**config.mk**
```make
export PLATFORM = ihp-sg13g2
export DESIGN_NAME = reg_file_wb_arb
export DESIGN_NICKNAME = d
export VERILOG_FILES = /design/src/rtl/riscv_32i_defs_pkg.sv /design/src/rtl/reg_file_wb_arb_wb_fifo.sv /design/src/rtl/reg_file_wb_arb.sv
export SDC_FILE = /design/constraint.sdc
export NUM_CORES = 1
export LEC_CHECK = 0
export ABC_AREA = 1
export BUFFER_PORTS_ARGS = -buffer_cell sg13g2_buf_4
export CORE_MARGIN = 17
export CORE_UTILIZATION = 29
export DETAILED_ROUTE_END_ITERATION = 8
export GPL_TIMING_DRIVEN = 0
export SLEW_MARGIN = 20
export SYNTH_ARGS = -nofsm -noshare
export SYNTH_HDL_FRONTEND = slang
export SYNTH_HIERARCHICAL = 1
export SYNTH_SLANG_ARGS = --single-unit
```
**constraint.sdc**
```tcl
create_clock -name clk -period 1.47 [get_ports clk]
set_input_delay 0 -clock clk [delete_from_list [all_inputs] [get_ports clk]]
set_output_delay 0 -clock clk [all_outputs]
set_load 0.02 [all_outputs]
```
**src/rtl/riscv_32i_defs_pkg.sv**
```systemverilog
// Shared RV32I definitions: machine word, register-file address, the hard-wired
// zero register, and the writeback request record used by the write-side
// arbiter and its pending-write FIFO.
package riscv_32i_defs_pkg;

  typedef logic [31:0] word_t;
  typedef logic [4:0]  rf_addr_t;

  localparam rf_addr_t X0 = 5'd0;

  // Pending-write FIFO depth. Only 2 is supported: the count fits 2 bits and
  // the pointers are single bits that wrap naturally.
  localparam int unsigned WB_QDEPTH = 2;

  typedef struct packed {
    rf_addr_t rd;
    word_t    data;
  } wb_req_t;

  // Round-robin preference used only when both sources request together.
  typedef enum logic {
    RR_ALU = 1'b0,
    RR_LSU = 1'b1
  } rr_sel_e;

endpackage

```
**src/rtl/reg_file_wb_arb_wb_fifo.sv**
```systemverilog
// wb_fifo: 2-entry FIFO of pending register-file writes.
// Ports:
//   clk, rst_n   clock, asynchronous active-low reset
//   push_i       enqueue push_data_i this edge (caller guarantees not full)
//   push_data_i  write to enqueue
//   pop_i        dequeue the head this edge (caller guarantees not empty)
//   count_o      number of queued entries (0..2)
//   full_o       count_o == 2
//   head_o       oldest entry (next write to commit)
//   tail_o       youngest entry (most recent push), valid when count_o != 0
module wb_fifo
  import riscv_32i_defs_pkg::*;
(
  input  logic       clk,
  input  logic       rst_n,
  input  logic       push_i,
  input  wb_req_t    push_data_i,
  input  logic       pop_i,
  output logic [1:0] count_o,
  output logic       full_o,
  output wb_req_t    head_o,
  output wb_req_t    tail_o
);

  localparam logic [1:0] FULL_CNT = 2'(WB_QDEPTH);

  wb_req_t    mem_q [2];
  logic       wr_ptr_q, wr_ptr_d;
  logic       rd_ptr_q, rd_ptr_d;
  logic [1:0] count_q, count_d;

  always_comb begin
    wr_ptr_d = push_i ? ~wr_ptr_q : wr_ptr_q;
    rd_ptr_d = pop_i  ? ~rd_ptr_q : rd_ptr_q;
    unique case ({push_i, pop_i})
      2'b10:   count_d = count_q + 2'd1;
      2'b01:   count_d = count_q - 2'd1;
      default: count_d = count_q;
    endcase
  end

  // NOTE: sequential state is assigned with non-blocking (<=) so every flop
  // samples pre-edge values regardless of statement order.
  always_ff @(posedge clk or negedge rst_n) begin
    if (!rst_n) begin
      wr_ptr_q <= 1'b0;
      rd_ptr_q <= 1'b0;
      count_q  <= 2'd0;
    end else begin
      wr_ptr_q <= wr_ptr_d;
      rd_ptr_q <= rd_ptr_d;
      count_q  <= count_d;
    end
  end

  // NOTE: the storage array has no reset; its contents are only observed
  // when count_q says the slot is live, so reset flops would be pure cost.
  always_ff @(posedge clk) begin
    if (push_i) mem_q[wr_ptr_q] <= push_data_i;
  end

  assign count_o = count_q;
  assign full_o  = (count_q == FULL_CNT);
  assign head_o  = mem_q[rd_ptr_q];
  assign tail_o  = mem_q[~wr_ptr_q];

endmodule

```
**src/rtl/reg_file_wb_arb.sv**
```systemverilog
// reg_file_wb_arb: write-side driver of the register-file write port.
// Arbitrates ALU/LSU writeback requests (valid/ready, round-robin when both
// request), queues accepted writes in wb_fifo, presents the FIFO head on the
// write port (one commit per cycle, stalled by wr_ready), and forwards queued
// data onto both read paths so decode never sees stale operands.
// Ports:
//   alu_valid/alu_rd/alu_data, alu_ready   ALU writeback request/accept
//   lsu_valid/lsu_rd/lsu_data, lsu_ready   LSU writeback request/accept
//   wr_en/wr_reg/wr_data, wr_ready         register-file write port
//   rd_reg_k, rf_rd_data_k, fwd_data_k     read path k (k=1,2) forwarding
module reg_file_wb_arb
  import riscv_32i_defs_pkg::*;
(
  input  logic     clk,
  input  logic     rst_n,
  input  logic     alu_valid,
  input  rf_addr_t alu_rd,
  input  word_t    alu_data,
  output logic     alu_ready,
  input  logic     lsu_valid,
  input  rf_addr_t lsu_rd,
  input  word_t    lsu_data,
  output logic     lsu_ready,
  output logic     wr_en,
  output rf_addr_t wr_reg,
  output word_t    wr_data,
  input  logic     wr_ready,
  input  rf_addr_t rd_reg_1,
  input  rf_addr_t rd_reg_2,
  input  word_t    rf_rd_data_1,
  input  word_t    rf_rd_data_2,
  output word_t    fwd_data_1,
  output word_t    fwd_data_2
);

  rr_sel_e    rr_q, rr_d;
  logic       grant_alu, grant_lsu, accept, push, pop, full;
  logic [1:0] count;
  wb_req_t    req, head, tail;

  // Youngest queued write to rd wins; with one entry head and tail coincide.
  // The head still forwards while it commits, since the reg file only sees the
  // new value after this edge.
  function automatic word_t fwd_sel(input rf_addr_t rd, input word_t rf_data,
                                    input logic [1:0] cnt, input wb_req_t hd,
                                    input wb_req_t tl);
    word_t res;
    res = rf_data;
    if (rd == X0)                        res = '0;
    else if (cnt != 2'd0 && tl.rd == rd) res = tl.data;
    else if (cnt == 2'd2 && hd.rd == rd) res = hd.data;
    return res;
  endfunction

  // NOTE: every signal in this block gets a default before any branch so no
  // path leaves one unassigned and infers a latch.
  always_comb begin
    grant_alu = alu_valid && (!lsu_valid || rr_q == RR_ALU);
    grant_lsu = lsu_valid && (!alu_valid || rr_q == RR_LSU);
    // No pop credit: a full FIFO refuses even if the head commits this edge.
    alu_ready = grant_alu && !full;
    lsu_ready = grant_lsu && !full;
    accept    = alu_ready || lsu_ready;
    req       = grant_alu ? wb_req_t'{rd: alu_rd, data: alu_data}
                          : wb_req_t'{rd: lsu_rd, data: lsu_data};
    // X0 writes are accepted and dropped; they still count for round-robin.
    push      = accept && (req.rd != X0);
    pop       = wr_en && wr_ready;
    rr_d      = rr_q;
    if (alu_valid && lsu_valid && accept)
      rr_d = (rr_q == RR_ALU) ? RR_LSU : RR_ALU;
  end

  always_ff @(posedge clk or negedge rst_n) begin
    if (!rst_n) rr_q <= RR_ALU;
    else        rr_q <= rr_d;
  end

  wb_fifo u_fifo (
    .clk         (clk),
    .rst_n       (rst_n),
    .push_i      (push),
    .push_data_i (req),
    .pop_i       (pop),
    .count_o     (count),
    .full_o      (full),
    .head_o      (head),
    .tail_o      (tail)
  );

  // Head is gated so the port idles at X0/0 when nothing is queued.
  assign wr_en   = (count != 2'd0);
  assign wr_reg  = wr_en ? head.rd   : X0;
  assign wr_data = wr_en ? head.data : '0;

  assign fwd_data_1 = fwd_sel(rd_reg_1, rf_rd_data_1, count, head, tail);
  assign fwd_data_2 = fwd_sel(rd_reg_2, rf_rd_data_2, count, head, tail);

endmodule

```
* Word level (Yosys, flattened, before mapping)
Memory sizes are Yosys's and may differ from the RTL's.
Cells that the tools add are included.
** Word-level totals
- Bits in registers :: 5
- Latch bits :: 0
- Bits in writable memories :: 74
- Bits in read-only memories :: 0
- Output and inout bits :: 104
- Word-level logic and storage cells :: 53
- Memories :: 1
** Cells by class
- $add $sub $neg :: 2
- $mul :: 0
- Divide/modulo/power cells :: 0
- $lt $le $gt $ge :: 0
- Eq/ne operators :: 7
- Shifts and indexed selects :: 0
- Muxes and demuxes :: 13
- Bitwise logic cells :: 3
- Reduce and logical (&&, ||, !) cells :: 23
** Memories
- u_fifo.mem_q :: depth 2, bits a word 37, rd ports 2, clocked after Yosys merged registers in 0, write ports 1, RTL line reg_file_wb_arb_wb_fifo.sv:27 : wb_req_t mem_q [2];
** Operators by type and width (count)
- $mux 32 :: 7
- $mux 37 :: 1
- $eq 5x5->1 :: 4
- $logic_and 1x1->1 :: 12
- $logic_not 5->1 :: 2
- $mux 5 :: 1
- $reduce_bool 5->1 :: 1
- $eq 2x2->1 const B :: 2
- $pmux 2 s2 :: 1
- $reduce_bool 2->1 :: 2
- $logic_not 1->1 :: 3
- $logic_or 1x1->1 :: 3
- $mux 1 :: 3
- $not 1->1 :: 3
- $add 2x1->2 const B :: 1
- $eq 2x1->1 const B :: 1
- $sub 2x1->2 const B :: 1

* Longest topological paths before layout
Gate-level depths: netlist of run 1.
- Depth after elaboration :: 8
- Gate-level depth with buffers :: 16
- Depth with buffers taken out :: 11

* By module
The synthesis of run 1 kept the hierarchy.
** By module, submodules not included
- wb_fifo :: instances 1, cells an instance 498, area an instance 7168.7 um^2
- reg_file_wb_arb :: instances 1, cells an instance 621, area an instance 5552.0 um^2

* Worst setup path after synthesis of run 1
OpenSTA, ideal clock, no wires.
- Path kind :: reg2reg
- From :: register rr_q
- To :: memory u_fifo/mem_q[1][10] in the netlist's numbering
- Arrival time :: 1.304 ns
- Required time :: 1.342 ns
- Setup slack :: 0.039 ns
- Stages on the path, launching flop included :: 11
- Buffers on the path :: 3
- Period minus slack after synthesis :: 1.431 ns
- Cells stage by stage :: dfrbpq_1 -> nand2_1 -> nand2_1 -> buf_2 -> nor2_1 -> nor2_1 -> a21oi_1 -> nand2_1 -> buf_4 -> buf_2 -> o21ai_1
** On the way
- Cells in the longest elaborated chain, start to end :: 8
** RTL lines
- start: declaration :: RTL line reg_file_wb_arb.sv:36 : rr_sel_e rr_q, rr_d;
- start signal: assignment :: RTL line reg_file_wb_arb.sv:76 : else rr_q <= rr_d;
- $not 1->1
- $logic_or 1x1->1 :: RTL line reg_file_wb_arb.sv:58 : grant_alu = alu_valid && (!lsu_valid || rr_q == RR_ALU);
- $logic_and 1x1->1 :: RTL line reg_file_wb_arb.sv:58
- $logic_and 1x1->1 :: RTL line reg_file_wb_arb.sv:61 : alu_ready = grant_alu && !full;
- named net alu_ready :: RTL line reg_file_wb_arb.sv:19 : output logic alu_ready,
- $logic_or 1x1->1 :: RTL line reg_file_wb_arb.sv:63 : accept = alu_ready || lsu_ready;
- $logic_and 1x1->1 :: RTL line reg_file_wb_arb.sv:67 : push = accept && (req.rd != X0);
- named net push :: RTL line reg_file_wb_arb.sv:37 : logic grant_alu, grant_lsu, accept, push, pop, full;
- $mux 1 :: RTL line reg_file_wb_arb_wb_fifo.sv:59 : if (push_i) mem_q[wr_ptr_q] <= push_data_i;
- $mux 1 (not written as such) :: RTL line reg_file_wb_arb_wb_fifo.sv:59
- end: declaration :: RTL line reg_file_wb_arb_wb_fifo.sv:27
The timed path passes the listed nets, and every way through them passes these cells.

==> impl_results.md, run 1 <==
* Net Sw Frac at around 37%
* Min Tclk post-route at between 1.5 and 2 ns
* CP peak stage delay at between 0.15 and 0.2 ns
* Max-fanout violation count at 1
* Area after DPL at approximately 18000 um^2
* Most frequent cell after synthesis: nand2_1
* Max cap viols at 0
* Post-Syn Area at about 13000 um^2
* Endpoint class of the critical path: output port
* HP Start: alu_data[1]
* Unrepaired setup endpoints after global routing: yes
* Worst setup startpoint: u_fifo/wr_ptr_q
* Final GP Congestion at approximately 0.55
* Cells after Synth at 1119
* Cell Count, Final, Fillers Out at 1656
* Critical Path RT at roughly 1.5 ns
* Starting Density at 29.8%
* Total number of yosys warnings at 4
* Worst Path Arrival at roughly 2.0 ns
* Post-route ant nets at 0
* Post-synth top cells: nand2_1 (260), o21ai_1 (146), nor2b_1 (134), inv_1 (120), nor2_1 (85)
* DRC errors left at 0
* CP Cell Sequence: buf_8 > buf_16 > buf_8 > buf_16 > o21ai_1 > xnor2_1 > nand2_1 > nor2_2 > nand2_2 > buf_8 > buf_16 > buf_16 > buf_16 > nand2_2 > nor2b_2 > nor2_1 > buf_4
* CTS tree: built
* Relative slew slack at approximately four fifths
* CP Max Fanout at 8
* Dpl cells at ~1500
* CP max-delay cell: dfrbpq_1
* Max clock buf depth at 2
* Via count at between 8000 and 9000
* Avg Inst Size Synth at approximately 11 um^2
* Slew Viols, Final at 0
* Yosys top cell area share at ~30%
* DRT iter0 DRCs at approximately 500
* Max layer used: Metal4
* Worst R2R Start: rr_q
* WL Metal4 at ~1600 um
* Power Dens Cells at about 880 nW/um^2
* Crit path max-delay family: buffers and inverters
* All-layer global routing usage at 10.1%
* Grt ovf at 0
* Initial antenna violation count at 0
* Core ar. at 42600 um^2
* Int Power at 12.7 mW
* Sequential group share of total power at about a quarter
* Number of top-level pins at about 260
* Fillers at 2442
* Number of buffers created by CTS at 17
* Row cnt at between 50 and 60
* Failing checks: fanout limit, setup timing
* CTS Sinks at 79
* DIE AREA at slightly below 60000 um^2
* Share of cells above drive strength 1 at 36.1%
* Xor and xnor fraction of the mapped netlist area at 2.40%
* Root Driver: buf_8
* Tap cells at 0
* Wire per inst at about 29 um
* Main combinational cell family by area after synthesis: simple AND/OR/NAND/NOR gates
* Area of the multi-input gates at about 8000 um^2
* Die Span X at roughly 240 um
* Sequential-to-total area share from yosys stat at 30.4%
* Fin area at 23000 um^2
* Comb pwr share at between 60 and 70%
* H-tree levels at 4
* Via density at 5.43
* #FFs+latches synth at 79
* Status: finished with violations
* Clock transition at path regs at approximately 0.030 ns
* Power Total at between 20 and 25 mW
* Pin count of the biggest net entering global routing at 17
* Synth-to-Final Area Change at 80.5%
* Die height at 243 um
* Final Hold Fails at 0
* Vias in the first global route at just over 9000
* Worst Tran Pin Value at between 0.5 and 0.6 ns
* Crit Path Class: register to output port
* Ant diodes at 0
* Ys flop type: dfrbpq_1
* Reg area at 3870 um^2
* Clock Latency Late Sink at roughly 0.31 ns
* Fin crit share at 134%
* Final WS setup at -0.500 ns
* Largest area contributor in the netlist: dfrbpq_1
* DRT Pass-1 Iters at 4
* Reported net switching power at roughly 7.6 mW
* Wire length on Metal3 at roughly 20000 um
* Setup Skew at about 0.015 ns
* Distinct cells, synth at 24
* First-pass GRT wire length at ~67000 um
* Post-synthesis compound-gate area fraction at ~16%
* Synth top area cells: dfrbpq_1 (30%), nand2_1 (15%), o21ai_1 (10%)
* Setup crit start kind: register
* Nets at 1810
* HPWL Detailed at 37400 um
* Peak Freq at a little over 500 MHz
* WL Metal2 at around 26000 um
* Routed WL at about 48000 um
* Simple-Gate Fraction of Synth Area at 35.5%
* Buf/Inv on CP at 9
* Port bufs at roughly 260
* Hold WC Path Type: input port to register
* LEAKAGE at 1460 nW
* Clock power share at between 10% and 20%
* Mux cell area share after synthesis at ~4.8%
* Max IR drop VDD at around 0.015 V
* Final Setup Violations at just under 70
* Most frequent CP cell: buf_16
-- state kept, by name, summed over array words and instances, names as in the netlist --
register,count
rr_q,1
u_fifo/count_o,2
u_fifo/mem_q,74
u_fifo/rd_ptr_q,1
u_fifo/wr_ptr_q,1
-- worst reg2reg max path: stages (launching register included) --
cell and delay [ns]:
dfrbpq_2 0.19, nand2_2 0.03, nand2_2 0.06, buf_8 0.09, buf_16 0.07, mux2_1 0.14
nor2_1 0.05, a21oi_2 0.13, nand2b_2 0.09, buf_8 0.10, buf_16 0.08, buf_1 0.08
buf_8 0.08, buf_16 0.08, o21ai_1 0.08
-- stage by stage --
stage / hold slack [ns] / setup WS, ns / util (%) / TNS (ns)
floorplan: 0.0970 / 0.0385 / - / 0
global placement: 0.201 / -0.568 / 39.8 / -49.40
detailed placement: 0.204 / -0.981 / 41.1 / -114.22
CTS: 0.000234 / -0.493 / 49.6 / -28.97
global route: -0.00187 / -0.604 / 53.9 / -40.19
finish: 0.0134 / -0.500 / 53.9 / -29.16
-- area by class of cell --
class	instances	share of cell area, %
Multi-Input combinational cell	837	34.8
Clock inverter	1	0.0237
Inverter	120	2.99
Clock buffer	17	3.26
Sequential cell	79	16.9
Buffer	80	7.55
Tie cell	74	2.34
Timing Repair Buffer	448	32.2
-- power by group through the flow --
stage,Sequential [mW],Combinational [mW],Clock (mW)
final,4.87,13.1,2.36
after global routing,4.95,14.0,2.47
after CTS,4.79,11.2,2.38
after detailed placement,4.80,8.95,0
after global placement,4.78,8.44,0
after floorplan,4.70,5.10,0
-- path summary, 6_finish.rpt --
| check | cells after the start | slack (ns) | endpoint |
|---|---|---|---|
| worst max-delay path | 17 | -0.50 | fwd_data_1[29] |
| worst min-delay path | 4 | 0.01 | u_fifo/mem_q[0][1] |
| worst max register to register | 14 | 0 | u_fifo/mem_q[0][23] |
| worst min register to register | 2 | 0.29 | u_fifo/mem_q[1][32] |
| max in group asynchronous | 2 | 1.18 | u_fifo/wr_ptr_q |
| min in group asynchronous | 2 | 0.27 | rr_q |
-- cell usage in the layout, fill, tap and decap left out, types with 34 or more instances in the layout --
cell,synthesis,final
dfrbpq_1,79,77
buf_4,11,261
o21ai_1,146,146
tiehi,1,74
mux2_1,34,34
nand2_2,2,104
nor2_1,85,70
a21oi_1,72,65
nand3_1,66,66
inv_1,120,118
buf_1,36,83
buf_8,2,52
nand2_1,260,158
buf_16,0,74
buf_2,33,46
nor2b_1,134,108
-- cell families (layout without fill, tap and decap cells) --
| group | Yosys count | count (layout) |
|---|---|---|
| AND/OR/NAND/NOR | 563 | 563 |
| buffers and inverters | 202 | 666 |
| multiplexers | 34 | 34 |
| other | 1 | 74 |
| XOR/XNOR | 21 | 21 |
| flip-flops | 79 | 79 |
| AO/OA/AOI/OAI | 219 | 219 |
-- layer usage --
| layer | track usage (%) | up-vias |
|---|---|---|
| Metal4 | 0.220 | 0 |
| Metal5 | 0 | - |
| Metal3 | 15.8 | 248 |
| Metal2 | 25.5 | 4145 |
| Metal1 | - | 4595 |
-- what timing repair did --
item,in CTS,in global routing
pin swaps,54,36
hold buffers,19,10
setup buffers,62,29
setup endpoints to repair,172,153
hold endpoints to repair,19,9
gates cloned,0,0
gates resized for setup,295,190
(Power assumes the default switching activity.)
==> run 2: changes to the inputs <==
--- a/config.mk
+++ b/config.mk
@@ -7,10 +7,14 @@
 export LEC_CHECK = 0
 export ABC_AREA = 1
 export BUFFER_PORTS_ARGS = -buffer_cell sg13g2_buf_4
+export CELL_PAD_IN_SITES_DETAIL_PLACEMENT = 0
+export CELL_PAD_IN_SITES_GLOBAL_PLACEMENT = 1
 export CORE_MARGIN = 17
 export CORE_UTILIZATION = 29
 export DETAILED_ROUTE_END_ITERATION = 8
 export GPL_TIMING_DRIVEN = 0
+export PLACE_DENSITY_LB_ADDON = 0.1
+export RECOVER_POWER = 50
 export SLEW_MARGIN = 20
 export SYNTH_ARGS = -nofsm -noshare
 export SYNTH_HDL_FRONTEND = slang
==> run 2 against run 1 <==
The flow still finishes with violations (fanout limit, setup timing). Hold slack hardly changed. Core utilization is 1.0 points higher. Non-clock buffer count stayed put. Setup slack better by 0.0068 ns. Sequential share of layout area is 0.31 points lower. Critical endpoint is now fwd_data_2[30]. Largest cell class unchanged.
==> impl_results.md, run 2 (synthesis results as in run 1) <==
* Clock power share at 11.4% (was 11.6%)
* Setup Skew at 0.00362 ns (was 0.0152 ns)
* Routed WL at 49600 um (was 47700 um)
* Max cap viols at 0 (unchanged)
* Final Setup Violations at 143 (was 68)
* Number of top-level pins at 257 (unchanged)
* DRT Pass-1 Iters at 4 (unchanged)
* Final Hold Fails at 0 (unchanged)
* DIE AREA at 59300 um^2 (unchanged)
* Fin crit share at 134% (about the same)
* Hold WC Path Type: input port to register (unchanged)
* Unrepaired setup endpoints after global routing: yes (unchanged)
* Via count at 8874 (was 8988)
* Number of buffers created by CTS at 17 (unchanged)
* H-tree levels at 4 (unchanged)
* CTS Sinks at 79 (unchanged)
* LEAKAGE at 1430 nW (was 1460 nW)
* Ant diodes at 0 (unchanged)
* Wire per inst at 30.0 um (was 28.8 um)
* Pin count of the biggest net entering global routing at 17 (unchanged)
* Worst Tran Pin Value at 0.532 ns (was 0.536 ns)
* Hold Worst Slack at 0.0130 ns (was 0.0134 ns)
* Starting Density at 29.8% (unchanged)
* Max-fanout violation count at 1 (unchanged)
* CP Max Fanout at 8 (unchanged)
* Synth-to-Final Area Change at 84.0% (was 80.5%)
* Power Total at 21.0 mW (was 20.3 mW)
* Relative slew slack at 78.8% (was 78.6%)
* Reported net switching power at 7.70 mW (was 7.55 mW)
* Nets at 1810 (unchanged)
* Comb pwr share at 65.4% (was 64.4%)
* Status: finished with violations (unchanged)
* Failing checks: fanout limit, setup timing (unchanged)
* Top reg by flops: u_fifo/mem_q (unchanged)
* Setup crit start kind: register (unchanged)
* Post-route ant nets at 0 (unchanged)
* Int Power at 13.3 mW (was 12.7 mW)
* Slew Viols, Final at 0 (unchanged)
* Max IR drop VDD at 0.0256 V (was 0.0149 V)
* Net Sw Frac at 36.7% (was 37.2%)
* Die Span X at 243 um (unchanged)
* Worst Path Arrival at 1.96 ns (was 1.97 ns)
* Max clock buf depth at 2 (unchanged)
* Endpoint class of the critical path: output port (unchanged)
* Die height at 243 um (unchanged)
* Crit Path Class: register to output port (unchanged)
* Clock Latency Late Sink at 0.30 ns (was 0.31 ns)
* Port bufs at 256 (unchanged)
* Grt ovf at 0 (unchanged)
* Initial antenna violation count at 0 (unchanged)
* Power Dens Cells at 896 nW/um^2 (was 884 nW/um^2)
* Most common cell after layout, fill and taps aside: buf_4 (unchanged)
* Vias in the first global route at 9313 (was 9162)
* Share of cells above drive strength 1 at 38.0% (was 36.1%)
* Tap cells at 0 (unchanged)
* HPWL Detailed at 39500 um (was 37400 um)
* Core ar. at 42600 um^2 (unchanged)
* CP Cell Sequence: buf_8 > buf_16 > buf_8 > buf_16 > o21ai_1 > buf_1 > inv_1 > nor2_1 > nor2_1 > nand3_1 > nor2_2 > buf_8 > buf_2 > buf_8 > buf_8 > a21oi_1 > nor2b_1 > buf_4 (was buf_8 > buf_16 > buf_8 > buf_16 > o21ai_1 > xnor2_1 > nand2_1 > nor2_2 > nand2_2 > buf_8 > buf_16 > buf_16 > buf_16 > nand2_2 > nor2b_2 > nor2_1 > buf_4)
* First-pass GRT wire length at 71300 um (was 67100 um)
* Most frequent cells in the layout: buf_4 (250), nand2_1 (156), o21ai_1 (146) (was buf_4 (261), nand2_1 (158), o21ai_1 (146))
* CP max-delay cell: dfrbpq_1 (unchanged)
* DRT iter0 DRCs at 424 (was 497)
* Via density at 5.36 (was 5.43)
* DRC errors left at 0 (unchanged)
* Most frequent CP cell: buf_8 (was buf_16)
* CTS tree: built (unchanged)
* Root Driver: buf_8 (unchanged)
* Sequential group share of total power at 23.2% (was 24.0%)
* Final GP Congestion at 0.551 (was 0.547)
* CP peak stage delay at 0.18 ns (about the same)
* Min Tclk post-route at 1.96 ns (was 1.97 ns)
* Pre-CTS WS at -1.07 ns (was -0.981 ns)
* Row cnt at 54 (unchanged)
* Critical Path RT at 1.47 ns (about the same)
* All-layer global routing usage at 11.0% (was 10.1%)
* Max reg flops at 74 (unchanged)
* Clock transition at path regs at 0.03 ns (about the same)
* Peak Freq at 509 MHz (was 508 MHz)
* Final WS setup at -0.493 ns (was -0.500 ns)
* Fillers at 2522 (was 2442)
==> run 2: cell count changes in the layout (fill, tap and decap cells not counted), moves of 3 or more <==
cell,previous run,this run
a21oi_1,65,61
a21oi_2,7,11
buf_1,83,78
buf_16,74,78
buf_2,46,43
buf_4,261,250
buf_8,52,74
dlygate4sd3_1,29,22
nor2_1,70,66
nor2_2,18,22
nor2b_1,108,97
nor2b_2,26,37
==> run 2: layer usage <==
metal   up-vias  wire length, um  global-route usage (%)
Metal1     4593                -                       -
Metal2     4080            25100                    25.8
Metal3      199            23000                    18.6
Metal4        2             1510                  0.0147
Metal5        -               42                       0
==> run 2: through the flow <==
step	utilization [%]	setup TNS (ns)	cell area, um^2	std cells
2_1_floorplan	-	0	13300	1192
3_3_place_gp	39.8	-53.18	17000	1448
3_5_place_dp	41.1	-124.83	17500	1525
4_1_cts	50.4	-32.32	21500	1636
5_1_grt	54.9	-56.34	23400	1656
6_report	54.9	-35.48	23400	1656
==> run 2: area by class of cell <==
type	instances	area [um^2]	share of cell area [%]
Tie cell	74	537	2.29
Sequential cell	79	3880	16.6
Multi-Input combinational cell	837	8080	34.5
Clock buffer	17	749	3.20
Timing Repair Buffer	450	7660	32.7
Buffer	78	1820	7.77
Inverter	120	684	2.92
Clock inverter	1	5.44	0.0233
==> run 2: worst paths after layout <==
kind	startpoint	to	slack, ns	cells past startpoint
min in group asynchronous	rst_n	rr_q	0.34	2
max in group asynchronous	rst_n	u_fifo/wr_ptr_q	1.11	2
min reg2reg	u_fifo/mem_q[0][14]	u_fifo/mem_q[0][14]	0.28	2
min	lsu_data[2]	u_fifo/mem_q[1][2]	0.01	4
max reg2reg	rr_q	u_fifo/mem_q[1][34]	-0.15	15
max	u_fifo/wr_ptr_q	fwd_data_2[30]	-0.49	18
==> run 2: power by group through the flow <==
stage | registers [mW] | logic (mW) | clock network (mW)
global placement | 4.78 | 8.66 | 0
floorplan | 4.70 | 5.10 | 0
detailed placement | 4.79 | 9.11 | 0
finish | 4.88 | 13.7 | 2.38
CTS | 4.82 | 11.9 | 2.41
global route | 4.95 | 14.7 | 2.50
==> run 2: timing repair <==
action	4_1_cts	5_1_grt
setup buffers	81	38
pin swaps	59	55
hold buffers	22	0
resized for setup	340	228
endpoints found under the hold margin	24	0
endpoints found under the setup margin	174	170
==> run 2: critical path: cells and delay by family (launching register included) <==
kind                   cells  cell delay [ns]
DFF                        1             0.18
and+or+nand+nor            5             0.34
buffers and inverters     11             0.92
AOI/OAI and AO/OA          2             0.23
==> run 3: changes to the inputs <==
--- a/config.mk
+++ b/config.mk
@@ -13,7 +13,7 @@
 export CORE_UTILIZATION = 29
 export DETAILED_ROUTE_END_ITERATION = 8
 export GPL_TIMING_DRIVEN = 0
-export PLACE_DENSITY_LB_ADDON = 0.1
+export PLACE_DENSITY = 0.76
 export RECOVER_POWER = 50
 export SLEW_MARGIN = 20
 export SYNTH_ARGS = -nofsm -noshare
==> run 3 against run 2 <==
The run still ends with fanout limit, setup timing unresolved. Combinational power about the same. Clock-buffer cell count unchanged. Non-clock buffer count is 13 lower. Largest cell class unchanged.
==> impl_results.md, run 3 (synthesis results as in run 1) <==
* Status: finished with violations (unchanged)
* Failing checks: fanout limit, setup timing (unchanged)
* Hold Path Sink: u_fifo/mem_q[1][16] (was u_fifo/mem_q[1][2])
* Min Tclk post-route at 1.96 ns (about the same)
* Worst R2R Path Depth at 12 (was 15)
* Starting Density at 29.8% (unchanged)
* FF-to-FF End: u_fifo/mem_q[1][24] (was u_fifo/mem_q[1][34])
* Grt ovf at 0 (unchanged)
* Power Total at 21.0 mW (about the same)
* Critical Path RT at 1.47 ns (about the same)
* CP max-delay cell: dfrbpq_2 (was dfrbpq_1)
* All-layer global routing usage at 9.96% (was 11.0%)
* Slew Viols, Final at 0 (unchanged)
* Clock power share at 11.1% (was 11.4%)
* Nets at 1797 (was 1810)
* Worst R2R Start: u_fifo/count_o[1] (was rr_q)
* Routed WL at 47300 um (was 49600 um)
* Row cnt at 54 (unchanged)
* DRC errors left at 0 (unchanged)
* Via density at 5.41 (was 5.36)
* H-tree levels at 4 (unchanged)
* Share of cells above drive strength 1 at 37.6% (was 38.0%)
* LEAKAGE at 1470 nW (was 1430 nW)
* Fin crit share at 133% (was 134%)
* Die Span X at 243 um (unchanged)
* DRT iter0 DRCs at 556 (was 424)
* Final core utilization at 53.6% (was 54.9%)
* Crit Path Class: register to output port (unchanged)
* Root Driver: buf_8 (unchanged)
* Dpl cells at 1525 (unchanged)
* Worst Tran Pin Value at 0.333 ns (was 0.532 ns)
* Port bufs at 256 (unchanged)
* Hold Path Depth at 4 (unchanged)
* CTS tree: built (unchanged)
* Int Power at 13.2 mW (was 13.3 mW)
* Reported net switching power at 7.80 mW (was 7.70 mW)
* Unrepaired setup endpoints after global routing: yes (unchanged)
* Tap cells at 0 (unchanged)
* Initial antenna violation count at 0 (unchanged)
* Final Hold Fails at 0 (unchanged)
* WL Metal4 at 1870 um (was 1510 um)
* Core ar. at 42600 um^2 (unchanged)
* Via count at 8891 (was 8874)
* Post-route ant nets at 0 (unchanged)
* Max cap viols at 0 (unchanged)
* Setup crit start kind: register (unchanged)
* Relative slew slack at 86.7% (was 78.8%)
* Power Dens Cells at 918 nW/um^2 (was 896 nW/um^2)
* CP Cell Sequence: buf_16 > buf_2 > buf_8 > nand2_1 > o21ai_1 > buf_2 > buf_1 > a21oi_2 > nand2_1 > nor2_2 > nand2_2 > buf_8 > buf_16 > buf_2 > buf_8 > o21ai_1 > nor2_2 > buf_4 (was buf_8 > buf_16 > buf_8 > buf_16 > o21ai_1 > buf_1 > inv_1 > nor2_1 > nor2_1 > nand3_1 > nor2_2 > buf_8 > buf_2 > buf_8 > buf_8 > a21oi_1 > nor2b_1 > buf_4)
* Ant diodes at 0 (unchanged)
* Number of top-level pins at 257 (unchanged)
* Max IR drop VDD at 0.0128 V (was 0.0256 V)
* Max-fanout violation count at 1 (unchanged)
* Worst reg-to-reg setup slack at -0.12 ns (was -0.15 ns)
* Worst Path Arrival at 1.96 ns (about the same)
* Final GP Congestion at 0.519 (was 0.551)
* First-pass GRT wire length at 66300 um (was 71300 um)
* Wire per inst at 28.8 um (was 30.0 um)
* Pin count of the biggest net entering global routing at 17 (unchanged)
* CTS Sinks at 79 (unchanged)
* Number of buffers created by CTS at 17 (unchanged)
* DIE AREA at 59300 um^2 (unchanged)
* Final Setup Violations at 137 (was 143)
* Wire length on Metal3 at 20200 um (was 23000 um)
* Net Sw Frac at 37.2% (was 36.7%)
* Top reg by flops: u_fifo/mem_q (unchanged)
* Clock Latency Late Sink at 0.29 ns (was 0.30 ns)
* Comb pwr share at 65.1% (was 65.4%)
* Sequential group share of total power at 23.8% (was 23.2%)
* CP Max Fanout at 8 (unchanged)
* Hold WC Path Type: input port to register (unchanged)
* DRT Pass-1 Iters at 5 (was 4)
* CP peak stage delay at 0.20 ns (was 0.18 ns)
* Max reg flops at 74 (unchanged)
* HP Start: lsu_data[16] (was lsu_data[2])
* Most common cell after layout, fill and taps aside: buf_4 (unchanged)
* WL Metal2 at 25200 um (was 25100 um)
* Max clock buf depth at 2 (unchanged)
* Most frequent cells in the layout: buf_4 (243), o21ai_1 (146), nand2_1 (145) (was buf_4 (250), nand2_1 (156), o21ai_1 (146))
* Setup TNS at -31.86 ns (was -35.48 ns)
* Final WS setup at -0.492 ns (was -0.493 ns)
* Endpoint class of the critical path: output port (unchanged)
* Cell Count, Final, Fillers Out at 1643 (was 1656)
* Setup Skew at 0.00637 ns (was 0.00362 ns)
* Peak Freq at 510 MHz (was 509 MHz)
* Die height at 243 um (unchanged)
* Clock transition at path regs at 0.03 ns (about the same)
* Vias in the first global route at 9264 (was 9313)
* HPWL Detailed at 38000 um (was 39500 um)
* Synth-to-Final Area Change at 79.6% (was 84.0%)
* Max layer used: Metal5 (unchanged)
run 3: changes by cell type in the layout (fill, tap and decap cells not counted), sizes merged:
cell / delta
dlygate4sd3: -13
run 3: per-layer routing:
| metal | up-vias | global-route usage (%) |
|---|---|---|
| Metal1 | 4580 | - |
| Metal2 | 4080 | 24.4 |
| Metal3 | 225 | 16.0 |
| Metal4 | 6 | 0.389 |
| Metal5 | - | 0 |
run 3: cell type report:
class                           instances  area, um^2
Clock inverter                          1        5.44
Tie cell                               74         537
Clock buffer                           17         749
Sequential cell                        79        3880
Fill cell                            2460       19800
Buffer                                 79        1740
Inverter                              120         684
Timing Repair Buffer                  436        7210
Multi-Input combinational cell        837        8040
run 3: timing repair:
action,CTS,global route
endpoints found under the setup margin,169,155
pin swaps,53,55
gates resized for setup,232,285
endpoints found under the hold margin,12,0
setup buffers,84,36
hold buffers,9,0
run 3: worst max-delay path by stage:
stage / start / to / slack, ns
floorplan: rr_q / u_fifo/mem_q[1][10] / 0.04
finish: u_fifo/wr_ptr_q / fwd_data_1[27] / -0.49
global route: u_fifo/wr_ptr_q / fwd_data_1[6] / -0.60
detailed placement: rr_q / u_fifo/mem_q[1][23] / -0.88
global placement: u_fifo/rd_ptr_q / fwd_data_2[23] / -0.40
CTS: u_fifo/wr_ptr_q / fwd_data_1[6] / -0.50
run 3: critical path: cells and delay by family (launching register included):
family,cells,cell delay (ns)
buf+inv,10,0.88
simple gates,5,0.35
compound gates,3,0.22
flops,1,0.20
run 3: stage by stage:
step / worst slack, ns / hold slack, ns / cell area [um^2]
2_1_floorplan: 0.0385 / 0.0970 / 13300
3_3_place_gp: -0.401 / 0.206 / 17000
3_5_place_dp: -0.879 / 0.206 / 17500
4_1_cts: -0.497 / 0.000459 / 20500
5_1_grt: -0.600 / 0.00634 / 22800
6_report: -0.492 / 0.0136 / 22800
run 3: power groups by stage:
stage / clock network [mW] / logic (mW) / registers (mW)
2_1_floorplan: 0 / 5.10 / 4.70
3_3_place_gp: 0 / 8.58 / 4.85
3_5_place_dp: 0 / 9.01 / 4.87
4_1_cts: 2.35 / 11.0 / 4.87
5_1_grt: 2.43 / 14.6 / 5.07
6_report: 2.33 / 13.6 / 4.99
